`config.mk`:
```
export PLATFORM = asap7
export DESIGN_NAME = vga_timing
export DESIGN_NICKNAME = d
export VERILOG_FILES = /design/src/rtl/vga_pkg.sv /design/src/rtl/vga_counter.sv /design/src/rtl/vga_timing.sv
export SDC_FILE = /design/constraint.sdc
export NUM_CORES = 1
export LEC_CHECK = 0
export BUFFER_PORTS_ARGS = -buffer_cell BUFx2_ASAP7_75t_R
export CORE_UTILIZATION = 45
export CORNER = TC
export CTS_CLUSTER_SIZE = 10
export DETAILED_ROUTE_END_ITERATION = 8
export PLACE_DENSITY = 0.67
export SLEW_MARGIN = 20
export SYNTH_ARGS = -nofsm -noshare
export SYNTH_HDL_FRONTEND = slang
export SYNTH_HIERARCHICAL = 1
export SYNTH_MINIMUM_KEEP_SIZE = 0
export SYNTH_SLANG_ARGS = --single-unit
```
`constraint.sdc`:
```
# times in ps, capacitances in fF
create_clock -name CLOCK_25 -period 500 [get_ports CLOCK_25]
set_input_delay 75 -clock CLOCK_25 [delete_from_list [all_inputs] [get_ports CLOCK_25]]
set_output_delay 75 -clock CLOCK_25 [all_outputs]
set_load 2 [all_outputs]
```
`src/rtl/vga_pkg.sv`:
```
// Shared VGA timing constants for the 640x480 @ 60 Hz mode.
// Both vga_timing and the image generator import this package, so the
// frame size they agree on lives in exactly one place.
//   coord_t      : 12-bit unsigned pixel/line coordinate
//   line_total() : sum of visible + porches + sync for one axis
package vga_pkg;

  localparam int unsigned CNT_W = 12;

  typedef logic [CNT_W-1:0] coord_t;

  // Horizontal defaults, in pixels
  localparam int unsigned H_VISIBLE_DEF = 640;
  localparam int unsigned H_FRONT_DEF   = 16;
  localparam int unsigned H_SYNC_DEF    = 96;
  localparam int unsigned H_BACK_DEF    = 48;

  // Vertical defaults, in lines
  localparam int unsigned V_VISIBLE_DEF = 480;
  localparam int unsigned V_FRONT_DEF   = 10;
  localparam int unsigned V_SYNC_DEF    = 2;
  localparam int unsigned V_BACK_DEF    = 33;

  function automatic int unsigned line_total(input int unsigned visible,
                                             input int unsigned front,
                                             input int unsigned sync,
                                             input int unsigned back);
    return visible + front + sync + back;
  endfunction

  localparam int unsigned H_TOTAL_DEF =
    line_total(H_VISIBLE_DEF, H_FRONT_DEF, H_SYNC_DEF, H_BACK_DEF);
  localparam int unsigned V_TOTAL_DEF =
    line_total(V_VISIBLE_DEF, V_FRONT_DEF, V_SYNC_DEF, V_BACK_DEF);

  // Frame dimensions seen by the image generator
  localparam int unsigned FRAME_WIDTH  = H_VISIBLE_DEF;
  localparam int unsigned FRAME_HEIGHT = V_VISIBLE_DEF;

endpackage

```
`src/rtl/vga_counter.sv`:
```
// Wrapping 12-bit up-counter used for both the pixel (x) and line (y) axes.
//   clk     : pixel clock, rising edge
//   rst_n   : synchronous active-low reset, clears the count
//   en      : advance the count this cycle
//   count   : registered current value, 0..WRAP_AT
//   wrap    : high in the cycle the counter is enabled at WRAP_AT, i.e. the
//             cycle whose edge returns the count to zero
module vga_counter
  import vga_pkg::*;
#(
  parameter int unsigned WRAP_AT = H_TOTAL_DEF - 1
) (
  input  logic   clk,
  input  logic   rst_n,
  input  logic   en,
  output coord_t count,
  output logic   wrap
);

  localparam coord_t WRAP_VAL = coord_t'(WRAP_AT);

  coord_t count_q;
  coord_t count_d;

  always_comb begin
    wrap    = en && (count_q == WRAP_VAL);
    count_d = count_q;
    if (en) begin
      count_d = wrap ? '0 : count_q + coord_t'(1);
    end
  end

  always_ff @(posedge clk) begin
    if (!rst_n) begin
      count_q <= '0;
    end else begin
      count_q <= count_d;
    end
  end

  assign count = count_q;

endmodule

```
`src/rtl/vga_timing.sv`:
```
// VGA raster timing generator.
// Scans x across each line and y down each frame, publishes the current
// x,y so an image generator can return a colour combinationally, then
// registers that colour (blanked outside the visible area) together with
// the sync pulses, so every DAC-facing output lags x,y by exactly one cycle.
//   CLOCK_25            : 25 MHz pixel clock
//   RESET_N             : synchronous active-low reset
//   color[2:0]          : {R,G,B} for the current x,y
//   x, y                : current pixel column / line
//   vga_r, vga_g, vga_b : registered colour bits
//   vga_hs, vga_vs      : registered active-low syncs
//   frame_tick          : one-cycle pulse at the start of vertical blanking
module vga_timing
  import vga_pkg::*;
#(
  parameter int unsigned H_VISIBLE = H_VISIBLE_DEF,
  parameter int unsigned H_FRONT   = H_FRONT_DEF,
  parameter int unsigned H_SYNC    = H_SYNC_DEF,
  parameter int unsigned H_BACK    = H_BACK_DEF,
  parameter int unsigned V_VISIBLE = V_VISIBLE_DEF,
  parameter int unsigned V_FRONT   = V_FRONT_DEF,
  parameter int unsigned V_SYNC    = V_SYNC_DEF,
  parameter int unsigned V_BACK    = V_BACK_DEF
) (
  input  logic        CLOCK_25,
  input  logic        RESET_N,
  input  logic [2:0]  color,
  output logic [11:0] x,
  output logic [11:0] y,
  output logic        vga_r,
  output logic        vga_g,
  output logic        vga_b,
  output logic        vga_hs,
  output logic        vga_vs,
  output logic        frame_tick
);

  localparam int unsigned H_TOTAL = line_total(H_VISIBLE, H_FRONT, H_SYNC, H_BACK);
  localparam int unsigned V_TOTAL = line_total(V_VISIBLE, V_FRONT, V_SYNC, V_BACK);

  localparam coord_t H_VIS_END = coord_t'(H_VISIBLE);
  localparam coord_t V_VIS_END = coord_t'(V_VISIBLE);
  localparam coord_t HS_START  = coord_t'(H_VISIBLE + H_FRONT);
  localparam coord_t HS_END    = coord_t'(H_VISIBLE + H_FRONT + H_SYNC);
  localparam coord_t VS_START  = coord_t'(V_VISIBLE + V_FRONT);
  localparam coord_t VS_END    = coord_t'(V_VISIBLE + V_FRONT + V_SYNC);
  localparam coord_t V_LAST_VIS = coord_t'(V_VISIBLE - 1);

  coord_t x_cnt;
  coord_t y_cnt;
  logic   h_wrap;
  logic   v_wrap_unused;

  // The line counter only advances on the cycle the pixel counter wraps,
  // so both counters return to zero on the same edge at the frame end.
  vga_counter #(.WRAP_AT(H_TOTAL - 1)) u_h_counter (
    .clk   (CLOCK_25),
    .rst_n (RESET_N),
    .en    (1'b1),
    .count (x_cnt),
    .wrap  (h_wrap)
  );

  vga_counter #(.WRAP_AT(V_TOTAL - 1)) u_v_counter (
    .clk   (CLOCK_25),
    .rst_n (RESET_N),
    .en    (h_wrap),
    .count (y_cnt),
    .wrap  (v_wrap_unused)
  );

  logic       active;
  logic       hs_raw;
  logic       vs_raw;
  logic [2:0] rgb_d;
  logic [2:0] rgb_q;
  logic       hs_d;
  logic       hs_q;
  logic       vs_d;
  logic       vs_q;
  logic       tick_d;
  logic       tick_q;

  // h_wrap already means x == H_TOTAL-1, so the tick only needs the
  // last-visible-line test on y.
  always_comb begin
    active = (x_cnt < H_VIS_END) && (y_cnt < V_VIS_END);
    hs_raw = !((x_cnt >= HS_START) && (x_cnt < HS_END));
    vs_raw = !((y_cnt >= VS_START) && (y_cnt < VS_END));
    rgb_d  = active ? color : 3'b000;
    hs_d   = hs_raw;
    vs_d   = vs_raw;
    tick_d = h_wrap && (y_cnt == V_LAST_VIS);
  end

  always_ff @(posedge CLOCK_25) begin
    if (!RESET_N) begin
      rgb_q  <= 3'b000;
      hs_q   <= 1'b1;
      vs_q   <= 1'b1;
      tick_q <= 1'b0;
    end else begin
      rgb_q  <= rgb_d;
      hs_q   <= hs_d;
      vs_q   <= vs_d;
      tick_q <= tick_d;
    end
  end

  assign x          = x_cnt;
  assign y          = y_cnt;
  assign vga_r      = rgb_q[2];
  assign vga_g      = rgb_q[1];
  assign vga_b      = rgb_q[0];
  assign vga_hs     = hs_q;
  assign vga_vs     = vs_q;
  assign frame_tick = tick_q;

endmodule

```
==> results.py, run 1 <==
metrics = {
    "sta": {
        "rsz0062_at_grt": "false",
        "finalWorstSetupSlack_ps": 105,
        "slew_violations": 0,
        "fin_tns_setup_ps": 0,
        "max_freq_mhz": 2530,
        "worstMarginPinSlew_ps": 86.9,
        "worst_clock_skew_ps": 4.59,
        "hold_violations": 0,
        "slew_headroom_pct": 72.8,
        "setup_viol": 0,
        "fin_crit_sh_pct": 78.9,
        "fin_crit_ps": 395,
    },
    "setup_path": {
        "endpoint_kind": "register",
        "r2r_start": "u_h_counter/count[0]",
        "worstSetupPathType": "reg -> reg",
        "worst-endpoint-required_ps": 537,
        "start_kind": "register",
        "r2r_setup_slack_ps": 105,
        "cp_slowest_stage_delay_ps": 67,
        "crit_fanout": 6,
        "arrival_ps": 431,
        "r2r_cells": 8,
        "path_cells": "OR2x2 -> OR4x1 -> OR5x1 -> INVx1 -> INVx1 -> OR5x1 -> OAI21x1 -> AND4x1",
        "r2r_end": "u_v_counter/count[9]",
        "cp_slowest_cell": "OR5x1",
    },
    "route": {
        "first_pass_iters": 4,
        "route.detailed.drc": 0,
        "ant_nets": 0,
        "vias": 1629,
        "avgRoutedWirePerCell_um": 1.55,
        "drt-total-wl_um": 416,
        "detail_route.iter0.violations": 25,
        "routed_via_density": 6.06,
    },
    "clock_network": {
        "clk_pin_slew_ps": 30,
        "cts_sinks": 30,
        "postCtsSetupRepairBufs": 0,
        "numCtsBuffers": 5,
        "ctsHoldBuffers": 0,
        "clk_latency_ps": 50,
        "clockRootBuffer": "BUFx2",
        "cts_tree": "built",
        "cts_resized": 0,
        "h-tree-depth": 2,
        "clockBufferDepth": 2,
    },
    "synth": {
        "netlist_area_um2": 21.9,
        "netlist_instances": 180,
        "syn_area_per_cell_um2": 0.122,
        "yosysWarnings": 34,
    },
    "layout": {
        "syn_to_final_growth_pct": 19.9,
        "final_cell_mix": "BUFx2, INVx1, DFFHQNx1",
        "num_antenna_cells": 0,
        "finalNonFillerCells": 269,
        "fill_cells": 279,
        "nets": 224,
        "fin_util_pct": 56.2,
        "drive_gt1_share_pct": 28.8,
        "final_common_cell": "BUFx2",
    },
    "worst_hold_path": {
        "hp-class": "in -> reg",
        "hp-start": "color[1]",
        "holdPathStages": 2,
        "hold_path_end": "rgb_q[1]",
    },
    "global_routing": {
        "grt_max_degree": 24,
        "track_usage_pct": 6.64,
        "grt_pass1_wl_um": 676,
        "grt_pass1_vias": 1562,
        "overflow": 0,
    },
    "floorplan": {
        "row_count": 25,
        "start_util_pct": 46.9,
        "chipWidth_um": 8.97,
        "io_pins": 35,
        "die_area_um2": 80.5,
        "die_h_um": 8.97,
        "core-area_um2": 46.7,
    },
    "power_and_ir_drop": {
        "total_power_uw": 129,
        "ir_drop_mv": 1.10,
        "leakage_uw": 0.0250,
        "powerDensity_nw_per_um2": 4910,
    },
    "outcome": {
        "status": "complete, no violations",
    },
    "placement": {
        "portBuffers": 34,
        "place.gp.congestion": 0.516,
        "pre_cts_slack_ps": 108,
        "placed_cells": 262,
        "hpwl_um": 320,
    },
    "job": {
        "cap_violations": 0,
    },
}
## worst max-delay path: cells and delay by family, from the launching register on
kind                   cells  cell delay, ps
AND/OR/NAND/NOR            5             241
flip-flops                 1              66
AO/OA/AOI/OAI              1              21
buffers and inverters      2              53
## area by class of cell
cell class	count	area [um2]	area share [%]
clock buffer	7	0.773	2.95
timing repair buffer	34	2.48	9.45
sequential	30	8.75	33.4
multi-input combinational	107	11.0	41.8
tap	50	1.46	5.56
inverter	38	1.68	6.39
tie	3	0.131	0.500
## worst max path at each step
| stage | startpoint | end | slack, ps | depth (start not counted) |
|---|---|---|---|---|
| after floorplan | u_h_counter/count[0] | u_v_counter/count[9] | 133 | 9 |
| after global placement | u_h_counter/count[0] | u_v_counter/count[9] | 117 | 8 |
| after detailed placement | u_h_counter/count[0] | u_v_counter/count[9] | 108 | 8 |
| after CTS | u_h_counter/count[0] | u_v_counter/count[9] | 108 | 8 |
| after global routing | u_h_counter/count[0] | u_v_counter/count[10] | 94 | 8 |
| final | u_h_counter/count[0] | u_v_counter/count[9] | 105 | 8 |
## power breakdown
group | switching [uW] | internal, uW
sequential | 0.613 | 71.3
combinational | 3.36 | 2.77
clock | 23.8 | 26.9
total | 27.8 | 101
## metal layers
metal | wire [um] | GRT usage (%)
M2 | 158 | 13.6
M3 | 196 | 13.0
M4 | 44 | 3.25
M5 | 17 | 2.53
M6 | 0 | 0
M7 | 0 | 0
## state kept, by name (all words and copies together), names as in the netlist
name               cells
u_v_counter/count     12
vga_hs                 1
u_h_counter/count     12
rgb_q                  3
vga_vs                 1
frame_tick             1
## per-stage QoR
step / hold WS (ps) / cell area [um2]
finish: 35.5 / 26.2
global route: 31.9 / 26.2
CTS: 34.2 / 26.2
detailed placement: 58.3 / 25.5
global placement: 56.4 / 25.5
floorplan: 54.7 / 22.0
Power figures use the tool's default switching activity.
==> run 2: changes to the inputs <==
--- a/config.mk
+++ b/config.mk
@@ -5,12 +5,13 @@
 export SDC_FILE = /design/constraint.sdc
 export NUM_CORES = 1
 export LEC_CHECK = 0
+export ABC_AREA = 1
 export BUFFER_PORTS_ARGS = -buffer_cell BUFx2_ASAP7_75t_R
 export CORE_UTILIZATION = 45
 export CORNER = TC
 export CTS_CLUSTER_SIZE = 10
 export DETAILED_ROUTE_END_ITERATION = 8
-export PLACE_DENSITY = 0.67
+export PLACE_DENSITY = 0.66
 export SLEW_MARGIN = 20
 export SYNTH_ARGS = -nofsm -noshare
 export SYNTH_HDL_FRONTEND = slang
==> constraint.sdc (replaced) <==
# times in ps, capacitances in fF
create_clock -name CLOCK_25 -period 370 [get_ports CLOCK_25]
set_input_delay 55.5 -clock CLOCK_25 [delete_from_list [all_inputs] [get_ports CLOCK_25]]
set_output_delay 55.5 -clock CLOCK_25 [all_outputs]
set_load 2 [all_outputs]
==> run 2 against run 1 <==
Synthesized cell count grew 12%. Worst setup slack lost 59 ps. Hold slack lost 11 ps. Design area grew 16%. Critical path type unchanged. Critical endpoint is now u_v_counter/count[11]. Largest power group unchanged.
==> results.py, run 2 <==
metrics = {
    "clock_network": {
        "clk_pin_slew_ps": 29,
        "cts_sinks": 30,
        "clockBufferDepth": 2,
        "h-tree-depth": 2,
        "postCtsSetupRepairBufs": 0,
        "clockRootBuffer": "BUFx2",
        "numCtsBuffers": 5,
        "ctsHoldBuffers": 0,
        "cts_resized": 0,
        "clk_latency_ps": 51,
        "cts_tree": "built",
    },
    "floorplan": {
        "io_pins": 35,
        "chipWidth_um": 9.57,
        "core-area_um2": 54.7,
        "die_area_um2": 91.5,
        "die_h_um": 9.57,
        "start_util_pct": 47.1,
        "row_count": 27,
    },
    "sta": {
        "slew_headroom_pct": 73.1,
        "worst_clock_skew_ps": 3.79,
        "worstMarginPinSlew_ps": 86.1,
        "setup_viol": 0,
        "fin_tns_setup_ps": 0,
        "max_freq_mhz": 3090,
        "hold_violations": 0,
        "finalWorstSetupSlack_ps": 46.0,
        "timing.hold.ws_ps": 24.1,
        "rsz0062_at_grt": "false",
        "slew_violations": 0,
        "fin_crit_sh_pct": 87.6,
        "fin_crit_ps": 324,
    },
    "synth": {
        "netlist_area_um2": 25.8,
        "syn_area_per_cell_um2": 0.128,
        "netlist_instances": 202,
        "yosysWarnings": 34,
    },
    "route": {
        "avgRoutedWirePerCell_um": 1.30,
        "ant_nets": 0,
        "routed_via_density": 5.26,
        "route.detailed.drc": 0,
        "vias": 1563,
        "drt-total-wl_um": 386,
        "detail_route.iter0.violations": 23,
        "first_pass_iters": 3,
    },
    "job": {
        "cap_violations": 0,
    },
    "setup_path": {
        "path_cells": "NOR2x2 -> NAND3x2 -> INVx5 -> NAND2x2 -> NOR2x1 -> NAND3x2 -> NOR3x1 -> AND2x2 -> NOR2x2",
        "r2r_end": "u_v_counter/count[11]",
        "r2r_cells": 9,
        "r2r_setup_slack_ps": 46,
        "cp_slowest_cell": "DFFHQNx1",
        "r2r_start": "u_h_counter/count[0]",
        "start_kind": "register",
        "critPathTopFamily": "simple AND/OR/NAND/NOR gates",
        "arrival_ps": 362,
        "worst-endpoint-required_ps": 408,
        "crit_fanout": 7,
        "cp_num_buf_inv": 1,
        "endpoint_kind": "register",
        "worstSetupPathType": "reg -> reg",
        "cp_slowest_stage_delay_ps": 69,
    },
    "worst_hold_path": {
        "holdPathStages": 3,
        "hp-class": "in -> reg",
        "hold_path_end": "rgb_q[0]",
        "hp-start": "color[0]",
    },
    "layout": {
        "drive_gt1_share_pct": 39.9,
        "syn_to_final_growth_pct": 18.1,
        "nets": 247,
        "finalNonFillerCells": 297,
        "num_antenna_cells": 0,
        "final_cell_mix": "BUFx2, INVx1, DFFHQNx1",
        "final_common_cell": "BUFx2",
    },
    "power_and_ir_drop": {
        "total_power_uw": 172,
        "ir_drop_mv": 1.30,
        "powerDensity_nw_per_um2": 5670,
        "leakage_uw": 0.0277,
    },
    "global_routing": {
        "grt_pass1_vias": 1531,
        "grt_max_degree": 18,
        "grt_pass1_wl_um": 662,
        "track_usage_pct": 5.85,
        "overflow": 0,
    },
    "placement": {
        "place.gp.congestion": 0.535,
        "hpwl_um": 324,
        "pre_cts_slack_ps": 46.1,
        "placed_cells": 289,
        "portBuffers": 34,
    },
    "outcome": {
        "status": "complete, no violations",
    },
}
-- run 2: final cells by class --
cell class,instances,area (um2)
clock buffers,8,0.758
multi-input cells,124,14.5
flip-flops and latches,30,8.75
well taps,54,1.57
fillers,326,24.3
tie cells,2,0.0875
inverters,45,2.27
repair buffers,34,2.48
-- run 2: metrics by stage --
step	instance area (um2)	utilization [%]
final	30.4	55.6
after global routing	30.4	55.6
after CTS	30.4	55.6
after detailed placement	29.7	54.2
after global placement	29.7	54.2
after floorplan	25.8	-
-- run 2: how the worst max path moves through the flow --
stage                     slack [ps]  cells past startpoint               endpoint                  from
after global placement            52                      9  u_v_counter/count[11]  u_h_counter/count[0]
final                             46                      9  u_v_counter/count[11]  u_h_counter/count[0]
after CTS                         46                      9  u_v_counter/count[11]  u_h_counter/count[0]
after detailed placement          46                      9  u_v_counter/count[11]  u_h_counter/count[0]
after floorplan                   64                      9  u_v_counter/count[11]  u_h_counter/count[0]
after global routing              31                      9  u_v_counter/count[11]  u_h_counter/count[0]
-- run 2: power breakdown --
group          switching [uW]  internal [uW]  leakage, uW  total (uW)
clock network            33.3           32.5     0.000853        65.8
logic                    6.19           3.62       0.0202        9.83
registers               0.608           96.2      0.00658        96.8
total                    40.1            132       0.0277         172
-- run 2: worst register-to-register path, stage delays in order, from the launching register on --
cell	delay, ps
DFFHQNx1	69
NOR2x2	27
NAND3x2	30
INVx5	16
NAND2x2	20
NOR2x1	41
NAND3x2	42
NOR3x1	28
AND2x2	29
NOR2x2	10
-- run 2: layer usage --
metal | routed length (um) | GRT usage [%] | share of wire (%)
M7 | 0 | 0 | 0
M3 | 168 | 10.5 | 44
M2 | 172 | 12.7 | 45
M5 | 20 | 2.83 | 5.2
M4 | 25 | 2.66 | 6.5
M6 | 0 | 0 | 0
==> run 3: changes to the inputs <==
--- a/config.mk
+++ b/config.mk
@@ -6,12 +6,12 @@
 export NUM_CORES = 1
 export LEC_CHECK = 0
 export ABC_AREA = 1
-export BUFFER_PORTS_ARGS = -buffer_cell BUFx2_ASAP7_75t_R
 export CORE_UTILIZATION = 45
 export CORNER = TC
 export CTS_CLUSTER_SIZE = 10
 export DETAILED_ROUTE_END_ITERATION = 8
-export PLACE_DENSITY = 0.66
+export DONT_BUFFER_PORTS = 1
+export PLACE_DENSITY = 0.6
 export SLEW_MARGIN = 20
 export SYNTH_ARGS = -nofsm -noshare
 export SYNTH_HDL_FRONTEND = slang
==> run 3 against run 2 <==
Worst setup slack worse by 1.5 ps. Maximum frequency decreased by 0.45%. Clock power about the same. Critical endpoint unchanged.
==> results.py, run 3 (synthesized netlist as in run 2, its figures left out) <==
metrics = {
    "outcome": {
        "status": "complete, no violations",
    },
    "floorplan": {
        "core-area_um2": 54.7,
        "row_count": 27,
        "start_util_pct": 47.1,
        "chipWidth_um": 9.57,
        "die_h_um": 9.57,
        "die_area_um2": 91.5,
        "io_pins": 35,
    },
    "clock_network": {
        "clockBufferDepth": 2,
        "cts_sinks": 30,
        "postCtsSetupRepairBufs": 0,
        "clockRootBuffer": "BUFx2",
        "ctsHoldBuffers": 0,
        "cts_tree": "built",
        "numCtsBuffers": 5,
        "cts_resized": 0,
        "clk_latency_ps": 50,
        "clk_pin_slew_ps": 30,
        "h-tree-depth": 2,
    },
    "setup_path": {
        "worst-endpoint-required_ps": 408,
        "endpoint_kind": "register",
        "start_kind": "register",
        "r2r_cells": 9,
        "crit_fanout": 7,
        "arrival_ps": 363,
        "worstSetupPathType": "reg -> reg",
    },
    "sta": {
        "slew_headroom_pct": 76.9,
        "worstMarginPinSlew_ps": 74.0,
        "rsz0062_at_grt": "false",
        "hold_violations": 0,
        "max_freq_mhz": 3070,
        "fin_crit_ps": 325,
        "fin_tns_setup_ps": 0,
        "slew_violations": 0,
        "worst_clock_skew_ps": 3.87,
        "finalWorstSetupSlack_ps": 44.6,
        "setup_viol": 0,
        "timing.hold.ws_ps": 3.66,
        "fin_crit_sh_pct": 87.9,
    },
    "job": {
        "cap_violations": 0,
    },
    "placement": {
        "place.gp.congestion": 0.504,
        "portBuffers": 0,
        "hpwl_um": 328,
        "pre_cts_slack_ps": 44.3,
    },
    "route": {
        "first_pass_iters": 4,
        "avgRoutedWirePerCell_um": 1.52,
        "detail_route.iter0.violations": 20,
        "routed-wl-m4_um": 40,
        "ant_nets": 0,
        "route.detailed.drc": 0,
        "routed_via_density": 5.68,
        "drt-total-wl_um": 399,
        "m2_length_um": 152,
        "dr_wl_m3_um": 189,
        "vias": 1494,
    },
    "power_and_ir_drop": {
        "intPower_uw": 131,
        "seqPwrFrac_pct": 57.0,
        "switching_share_pct": 22.8,
        "p_clk_share_pct": 38.8,
        "power.switching_uw": 38.7,
        "powerDensity_nw_per_um2": 6070,
        "pwr-share-comb_pct": 4.2,
        "total_power_uw": 170,
        "ir_drop_mv": 1.43,
        "leakage_uw": 0.0236,
    },
    "layout": {
        "final_common_cell": "INVx1",
        "nets": 213,
        "final_cell_mix": "INVx1, DFFHQNx1, NAND2x1, NOR2x1, NOR2x2",
        "syn_to_final_growth_pct": 8.49,
        "drive_gt1_share_pct": 30.1,
        "fin_util_pct": 51.1,
        "fill_cells": 299,
        "num_antenna_cells": 0,
    },
    "worst_hold_path": {
        "holdPathStages": 1,
        "hp-class": "in -> reg",
    },
    "global_routing": {
        "grt_max_degree": 18,
        "overflow": 0,
        "grt_pass1_vias": 1525,
        "grt_pass1_wl_um": 668,
        "track_usage_pct": 5.88,
    },
}
[run 3: changes by cell type in the layout (fill, tap and decap cells not counted)]
cell	change
BUFx2	-34
[run 3: final timing paths]
kind,to,from,slack [ps]
max reg2reg,u_v_counter/count[11],u_h_counter/count[0],45
max,u_v_counter/count[11],u_h_counter/count[0],45
min,u_v_counter/count[1],RESET_N,4
min reg2reg,u_h_counter/count[8],u_h_counter/count[8],61
[run 3: final cells by class]
class                      count  area (um2)  area share, %
tie                            2      0.0875          0.313
multi-input combinational    124        14.5           51.9
inverter                      45        2.27           8.14
sequential                    30        8.75           31.3
tap                           54        1.57           5.63
clock buffer                   8       0.758           2.71
[run 3: per-layer routing]
metal	GRT usage, %	share of wire [%]	vias to the layer above
M5	1.58	4.3	0
M2	12.0	38	778
M7	0	0	-
M6	0	0	0
M1	-	-	622
M4	2.94	10	21
M3	11.9	47	73
[run 3: stage by stage]
| step | instance area, um2 | cells |
|---|---|---|
| 6_report | 27.9 | 263 |
| 5_1_grt | 27.9 | 263 |
| 4_1_cts | 27.9 | 263 |
| 3_5_place_dp | 27.2 | 255 |
| 3_3_place_gp | 27.2 | 255 |
| 2_1_floorplan | 25.8 | 203 |
[run 3: power groups by stage]
stage | logic, uW | clock network, uW | registers (uW)
after global routing | 7.48 | 69.7 | 96.8
after CTS | 7.15 | 67.1 | 96.8
final | 7.05 | 65.9 | 96.8
after floorplan | 7.76 | 0 | 101
after global placement | 7.01 | 0 | 101
after detailed placement | 7.13 | 0 | 101
[run 3: worst max-delay path: stages (launching register included)]
cell and delay (ps):
DFFHQNx1 69, NOR2x2 27, NAND3x2 30, INVx5 15, NAND2x2 19, NOR2x1 41
NAND3x2 41, NOR3x1 27, AND2x2 29, NOR2x2 10
